File: src/rtl/seg_pkg.sv
`default_nettype none
// ============================================================================
// Module   : seg_pkg
// Purpose  : Shared types, constants and the leading-zero test for the scanner.
// Revision : 1.0
// ============================================================================
package seg_pkg;

    localparam int NUM_DIGITS = 4;
    localparam int DIGIT_W    = 4;
    localparam int IDX_W      = 2;

    typedef enum logic [0:0] {
        ON  = 1'b0,
        GAP = 1'b1
    } scan_state_t;

    // Digit idx is a leading zero when it and every higher digit are zero
    // and none of them carries a decimal point; digit 0 always shows.
    function automatic logic lz_blanked(
        input logic [NUM_DIGITS*DIGIT_W-1:0] nibbles,
        input logic [NUM_DIGITS-1:0]         dp,
        input logic [IDX_W-1:0]              idx
    );
        logic all_zero;
        all_zero = 1'b1;
        for (int i = 1; i < NUM_DIGITS; i++) begin
            if (i >= int'(idx)) begin
                all_zero = all_zero && (nibbles[i*DIGIT_W +: DIGIT_W] == '0) && !dp[i];
            end
        end
        return (idx != '0) && all_zero;
    endfunction

endpackage
`default_nettype wire

File: src/rtl/hex_scan_mux_scan_counter.sv
`default_nettype none
// ============================================================================
// Module   : scan_counter
// Purpose  : Slot counter with separate ON/GAP lengths and a terminal count.
// Revision : 1.0
// ============================================================================
module scan_counter #(
    parameter int ON_LEN  = 4,
    parameter int OFF_LEN = 2,
    parameter int CW      = 2
) (
    input  logic          clk,
    input  logic          rst,
    input  logic          i_sel_on,
    output logic [CW-1:0] o_count,
    output logic          o_tc
);

    localparam logic [CW-1:0] c_on_last  = CW'(ON_LEN - 1);
    localparam logic [CW-1:0] c_off_last = CW'(OFF_LEN - 1);

    logic [CW-1:0] r_count;
    logic [CW-1:0] w_last;

    assign w_last  = i_sel_on ? c_on_last : c_off_last;
    assign o_tc    = (r_count == w_last);
    assign o_count = r_count;

    always_ff @(posedge clk) begin
        if (rst) begin
            r_count <= '0;
        end else if (o_tc) begin
            r_count <= '0;
        end else begin
            r_count <= r_count + 1'b1;
        end
    end

endmodule
`default_nettype wire

File: src/rtl/hex_scan_mux.sv
`default_nettype none
// ============================================================================
// Module   : hex_scan_mux
// Purpose  : Four-digit hex display scanner with dead time, frame-atomic
//            updates and leading-zero blanking.
// Revision : 1.0
// ============================================================================
module hex_scan_mux
    import seg_pkg::*;
#(
    parameter int DIV = 50000,
    parameter int GAP = 8
) (
    input  logic        clk,
    input  logic        reset,
    input  logic [15:0] value,
    input  logic [3:0]  dp_mask,
    input  logic        load,
    input  logic        blank_lz,
    output logic [3:0]  digit_nibble,
    output logic        digit_dp,
    output logic [3:0]  digit_en,
    output logic        digit_blank,
    output logic        frame_done
);

    localparam int            c_cw     = $clog2((DIV > GAP) ? DIV : GAP);
    localparam logic [c_cw-1:0] c_on_pen = c_cw'(DIV - 2);

    seg_pkg::scan_state_t r_state;
    logic [IDX_W-1:0]     r_idx;
    logic                 r_first;
    logic [15:0]          r_shadow_val;
    logic [3:0]           r_shadow_dp;
    logic [15:0]          r_pend_val;
    logic [3:0]           r_pend_dp;
    logic                 r_pend_flag;
    logic [3:0]           r_nibble;
    logic                 r_dp;
    logic [3:0]           r_en;
    logic                 r_blank;
    logic                 r_frame_done;

    logic                 w_sel_on;
    logic [c_cw-1:0]      w_count;
    logic                 w_tc;
    logic                 w_enter_on;
    logic [IDX_W-1:0]     w_idx_nx;
    logic                 w_xfer;
    logic [15:0]          w_val_nx;
    logic [3:0]           w_dp_nx;
    seg_pkg::scan_state_t w_state_nx;
    logic                 w_blank_nx;
    logic                 w_fd_nx;

    scan_counter #(
        .ON_LEN  (DIV),
        .OFF_LEN (GAP),
        .CW      (c_cw)
    ) u_scan_counter (
        .clk      (clk),
        .rst      (reset),
        .i_sel_on (w_sel_on),
        .o_count  (w_count),
        .o_tc     (w_tc)
    );

    assign w_sel_on   = (r_state == seg_pkg::ON);
    assign w_enter_on = w_tc && (r_state == seg_pkg::GAP);
    // The first GAP after reset lands on digit 0 rather than advancing.
    assign w_idx_nx   = (w_enter_on && !r_first) ? r_idx + 1'b1 : r_idx;
    assign w_xfer     = w_enter_on && (w_idx_nx == '0) && r_pend_flag;
    assign w_val_nx   = w_xfer ? r_pend_val : r_shadow_val;
    assign w_dp_nx    = w_xfer ? r_pend_dp  : r_shadow_dp;
    assign w_state_nx = w_tc ? (w_sel_on ? seg_pkg::GAP : seg_pkg::ON) : r_state;
    assign w_blank_nx = blank_lz && lz_blanked(w_val_nx, w_dp_nx, w_idx_nx);
    // Outputs are registered, so the pulse is armed one cycle before the slot ends.
    assign w_fd_nx    = w_sel_on && !w_tc && (w_count == c_on_pen) && (r_idx == 2'd3);

    always_ff @(posedge clk) begin
        if (reset) begin
            r_state      <= seg_pkg::GAP;
            r_idx        <= '0;
            r_first      <= 1'b1;
            r_shadow_val <= '0;
            r_shadow_dp  <= '0;
            r_pend_val   <= '0;
            r_pend_dp    <= '0;
            r_pend_flag  <= 1'b0;
            r_nibble     <= '0;
            r_dp         <= 1'b0;
            r_en         <= '0;
            r_blank      <= 1'b1;
            r_frame_done <= 1'b0;
        end else begin
            r_state      <= w_state_nx;
            r_idx        <= w_idx_nx;
            r_shadow_val <= w_val_nx;
            r_shadow_dp  <= w_dp_nx;
            r_frame_done <= w_fd_nx;
            if (w_enter_on) begin
                r_first <= 1'b0;
            end
            if (load) begin
                r_pend_val  <= value;
                r_pend_dp   <= dp_mask;
                r_pend_flag <= 1'b1;
            end else if (w_xfer) begin
                r_pend_flag <= 1'b0;
            end
            if (w_state_nx == seg_pkg::ON) begin
                r_en     <= w_blank_nx ? 4'b0000 : (4'b0001 << w_idx_nx);
                r_nibble <= w_val_nx[w_idx_nx*DIGIT_W +: DIGIT_W];
                r_dp     <= w_dp_nx[w_idx_nx];
                r_blank  <= w_blank_nx;
            end else begin
                r_en     <= 4'b0000;
                r_blank  <= 1'b1;
            end
        end
    end

    assign digit_nibble = r_nibble;
    assign digit_dp     = r_dp;
    assign digit_en     = r_en;
    assign digit_blank  = r_blank;
    assign frame_done   = r_frame_done;

endmodule
`default_nettype wire
File: config.mk
export PLATFORM = asap7
export DESIGN_NAME = hex_scan_mux
export DESIGN_NICKNAME = d
export VERILOG_FILES = /design/src/rtl/seg_pkg.sv /design/src/rtl/hex_scan_mux_scan_counter.sv /design/src/rtl/hex_scan_mux.sv
export SDC_FILE = /design/constraint.sdc
export NUM_CORES = 1
export LEC_CHECK = 0
export ABC_AREA = 1
export BUFFER_PORTS_ARGS = -buffer_cell BUFx4_ASAP7_75t_R
export CAP_MARGIN = 20
export CORE_UTILIZATION = 40
export CORNER = BC
export DETAILED_ROUTE_END_ITERATION = 12
export GPL_ROUTABILITY_DRIVEN = 0
export HOLD_SLACK_MARGIN = 2.0
export PLACE_DENSITY = 0.56
export SYNTH_ARGS = -nofsm -noshare
export SYNTH_HDL_FRONTEND = slang
export SYNTH_HIERARCHICAL = 1
export SYNTH_MINIMUM_KEEP_SIZE = 0
export SYNTH_SLANG_ARGS = --single-unit
export TNS_END_PERCENT = 5
File: constraint.sdc
# times in ps, capacitances in fF
create_clock -name clk -period 440 [get_ports clk]
set_input_delay 22 -clock clk [delete_from_list [all_inputs] [get_ports clk]]
set_output_delay 22 -clock clk [all_outputs]
set_load 0.5 [all_outputs]
==> metrics.log <==
INFO  metric run_status = finished, final reports clean
INFO  metric worstSkewPairLatency = 47 ps
INFO  metric sequential_cell_area = 21.0 µm²
INFO  metric netlist-cell-type-count = 35
INFO  metric final.fill_count = 667
INFO  metric synth_area_leader_cell = DFFHQNx1_ASAP7_75t_R
INFO  metric netlist.area_leader.share = 38.8%
INFO  metric hold_path_end = digit_nibble[1]$_SDFFE_PP0N_
INFO  metric r2r_cells = 15
INFO  metric cap_viol_max_count = 0
INFO  metric synthToLayoutAreaGrowth = 16.3%
INFO  metric dr.first_iter.drc_count = 41
INFO  metric initial_core_utilization = 41.3%
INFO  metric leakagePower = 0.0393 µW
INFO  metric first_global_vias = 3159
INFO  metric number_of_post_cts_setup_repair_buffers = 0
INFO  metric synth.top_cells.by_count = DFFHQNx1_ASAP7_75t_R, INVx1_ASAP7_75t_R, NOR2x1_ASAP7_75t_R
INFO  metric worstPathMaxFanout = 28
INFO  metric max-clock-path-buffers = 2
INFO  metric final.period_utilization = 88.4%
INFO  metric share_of_layout_cells_above_drive_strength_1 = 35.3%
INFO  metric std_cell_rows = 42
INFO  metric rr_startpoint = u_scan_counter/o_count[0]$_SDFF_PP0_
INFO  metric skew = 2.96 ps
INFO  metric clock_sink_count = 72
INFO  metric tightestPinTransition = 173 ps
INFO  metric critical_path.startpoint_type = flop
INFO  metric cts_tree = built
INFO  metric hold_start = reset
INFO  metric synth.ff_latch_count = 72
INFO  metric worstPathRequired = 477 ps
INFO  metric max_clk_rate = 2.57 GHz
INFO  metric drc = 0
INFO  metric die_w = 13.6 µm
INFO  metric chipHeight = 13.6 µm
INFO  metric global_route_wire_length_before_repair = 1.52 mm
INFO  metric floorplan.die_area = 186 µm²
INFO  metric clkSlewWorstSetupHoldPaths = 18 ps
INFO  metric critical_path.max_stage_delay = 50 ps
INFO  metric postSynthAreaPerCell = 0.130 µm²
INFO  metric setup_viol_count_final = 0
INFO  metric cts.repair.resized = 0
INFO  metric pin_count = 35
INFO  metric postRouteWirelength = 926 µm
INFO  metric cellPowerDensity = 8120 nW/µm²
INFO  metric finalSetupTns = 0 ps
INFO  metric cp_cell_instances = NOR2x2 -> OA211x2 -> NAND2x1 -> NOR3x1 -> INVx1 -> NOR2x1 -> NAND2x1 -> INVx3 -> NAND2x2 -> NOR2x1 -> AO21x1 -> AND2x2 -> NAND3x1 -> OAI21x1 -> NOR3x1
INFO  metric yosys_warnings = 33
INFO  metric residual_overflow_from_global_routing = 0
INFO  metric synthMostInstantiatedCell = DFFHQNx1_ASAP7_75t_R
INFO  metric ys_seq_area_share = 38.8%
INFO  metric numCtsBuffers = 9
INFO  metric syn-num-nets = 439
INFO  metric final_max_slew_violation_count = 0
INFO  metric synthArstFlopShare = 0%
INFO  metric yosys_most_used_dff = DFFHQNx1_ASAP7_75t_R
INFO  metric timing.rr.end = digit_en[2]$_SDFF_PP0_
INFO  metric worst_hold_path_type = input pin to flop
INFO  metric i_o_buffers = 34
INFO  metric netlist_area = 54.1 µm²
INFO  metric ys_top_cells_by_area = DFFHQNx1_ASAP7_75t_R, NOR2x1_ASAP7_75t_R, NAND2x1_ASAP7_75t_R
INFO  metric footprint_of_the_multi_input_gates = 29.0 µm²
INFO  metric drtAntennaViolNets = 0
INFO  metric power.ir.vdd_worst = 2130 µV
INFO  metric timing.final.hold_violations = 0
INFO  metric max-slew-margin-rel = 46.0%
INFO  metric hpwlAfterDp = 683 µm
INFO  metric syn-instance-count = 415
INFO  metric final_nets = 499
INFO  metric grt_setup_unrepaired = false
INFO  metric place_inst = 520
INFO  metric setup.reg_to_reg.worst_slack = 51 ps
INFO  metric shortest_clock_period_the_worst_path_allows_after_layout = 389 ps
INFO  metric cts-htree-levels = 3
INFO  metric vias = 3402
INFO  metric detail_route.wl_per_cell = 1.64 µm
INFO  metric hold-path-cell-count = 2
INFO  metric stdcell_count = 563
INFO  metric maximum_number_of_pins_on_one_net_before_global_route_repair = 30
INFO  metric via_per_inst = 6.04
INFO  metric number_of_antenna_diodes = 0
INFO  metric global_route_total_usage_across_every_layer = 6.63%
INFO  metric setup_crit_path_kind = flop to flop
INFO  metric clk_root_buffer_cell = BUFx4_ASAP7_75t_R
INFO  metric endpoint_kind_of_the_worst_setup_timing_path = flop
INFO  metric core_area = 131 µm²
INFO  metric worst-endpoint-arrival = 426 ps
INFO  metric drtPass1Iterations = 2
INFO  metric cpMaxStageDelayCell = DFFHQNx1_ASAP7_75t_R
worst max path at each step:
stage	startpoint	to	slack, ps	cells after the start
after floorplan	r_state$_SDFF_PP1_	digit_dp$_SDFFE_PP0N_	81	16
after global placement	u_scan_counter/o_count[0]$_SDFF_PP0_	digit_en[3]$_SDFF_PP0_	56	16
after detailed placement	u_scan_counter/o_count[0]$_SDFF_PP0_	digit_en[2]$_SDFF_PP0_	50	16
after CTS	u_scan_counter/o_count[0]$_SDFF_PP0_	digit_en[2]$_SDFF_PP0_	49	15
after global routing	u_scan_counter/o_count[0]$_SDFF_PP0_	digit_en[1]$_SDFF_PP0_	28	15
final	u_scan_counter/o_count[0]$_SDFF_PP0_	digit_en[2]$_SDFF_PP0_	51	15
placed cells by master, fill, tap and decap left out, types with 3 or more instances in the layout:
master / n
NOR3x1_ASAP7_75t_R: 4
INVx1_ASAP7_75t_R: 54
BUFx4_ASAP7_75t_R: 43
XOR2x2_ASAP7_75t_R: 12
DFFHQNx1_ASAP7_75t_R: 72
OAI21x1_ASAP7_75t_R: 23
OA211x2_ASAP7_75t_R: 10
OA21x2_ASAP7_75t_R: 28
NOR2x1_ASAP7_75t_R: 54
NAND3x1_ASAP7_75t_R: 13
AO32x1_ASAP7_75t_R: 3
BUFx2_ASAP7_75t_R: 28
NAND2x1_ASAP7_75t_R: 42
NOR2x2_ASAP7_75t_R: 9
AND2x2_ASAP7_75t_R: 19
AOI21x1_ASAP7_75t_R: 11
AND3x1_ASAP7_75t_R: 6
XNOR2x1_ASAP7_75t_R: 3
AO21x1_ASAP7_75t_R: 17
INVx3_ASAP7_75t_R: 5
through the flow:
step | util [%] | instance area (µm²) | worst slack, ps | hold WS (ps) | total power [µW]
2_1_floorplan | - | 54.1 | 80.7 | 27.1 | 295
3_3_place_gp | 44.8 | 58.8 | 55.8 | 34.9 | 304
3_5_place_dp | 44.8 | 58.8 | 50.1 | 35.1 | 304
4_1_cts | 47.6 | 62.3 | 48.9 | 2.49 | 514
5_1_grt | 48.0 | 62.9 | 28.1 | 2.01 | 524
6_report | 48.0 | 62.9 | 50.9 | 4.79 | 511
power by group:
part | internal [µW] | switching [µW] | total, µW
logic | 24.2 | 19.7 | 44.0
clock network | 118 | 92.3 | 210
registers | 252 | 4.34 | 257
area by class of cell:
type | instances | area share [%]
clock buffers | 12 | 3.04
clock inverters | 3 | 0.348
inverters | 59 | 4.31
multi-input cells | 269 | 46.0
flip-flops and latches | 72 | 33.4
well taps | 84 | 3.89
repair buffers | 64 | 9.04
routing by layer:
metal	part of all wire [%]	wire, µm	GRT usage [%]	vias up
M7	0	0	0	-
M5	2.8	26	2.65	0
M4	5.3	49	2.14	27
M3	44	408	11.2	114
M6	0	0	0	0
M1	-	-	-	1441
M2	48	442	16.7	1820
critical path: cells and delay by family, from the launching register on:
family | cells | cell delay (ps)
flip-flops | 1 | 50
buffers and inverters | 2 | 36
AND/OR/NAND/NOR | 10 | 208
AO/OA/AOI/OAI | 3 | 79
timing repair:
action,CTS,global route
endpoints found under the setup margin,0,0
hold endpoints to repair,20,8
hold buffers,20,8
cell families after synthesis:
family	Yosys count	share of synthesized area, %
AND/OR/NAND/NOR	157	29.4
AO/OA/AOI/OAI	96	19.3
buffers and inverters	74	7.68
flip-flops	72	38.8
XOR/XNOR	16	4.82
flip-flops by register name (all words and copies together), names as in the netlist:
register,cells
digit_blank,1
digit_dp,1
digit_en,4
digit_nibble,4
frame_done,1
r_first,1
r_idx,2
r_pend_dp,4
r_pend_flag,1
r_pend_val,16
r_shadow_dp,4
r_shadow_val,16
r_state,1
u_scan_counter/o_count,16
Note: power is estimated with default switching activity, not from simulation.
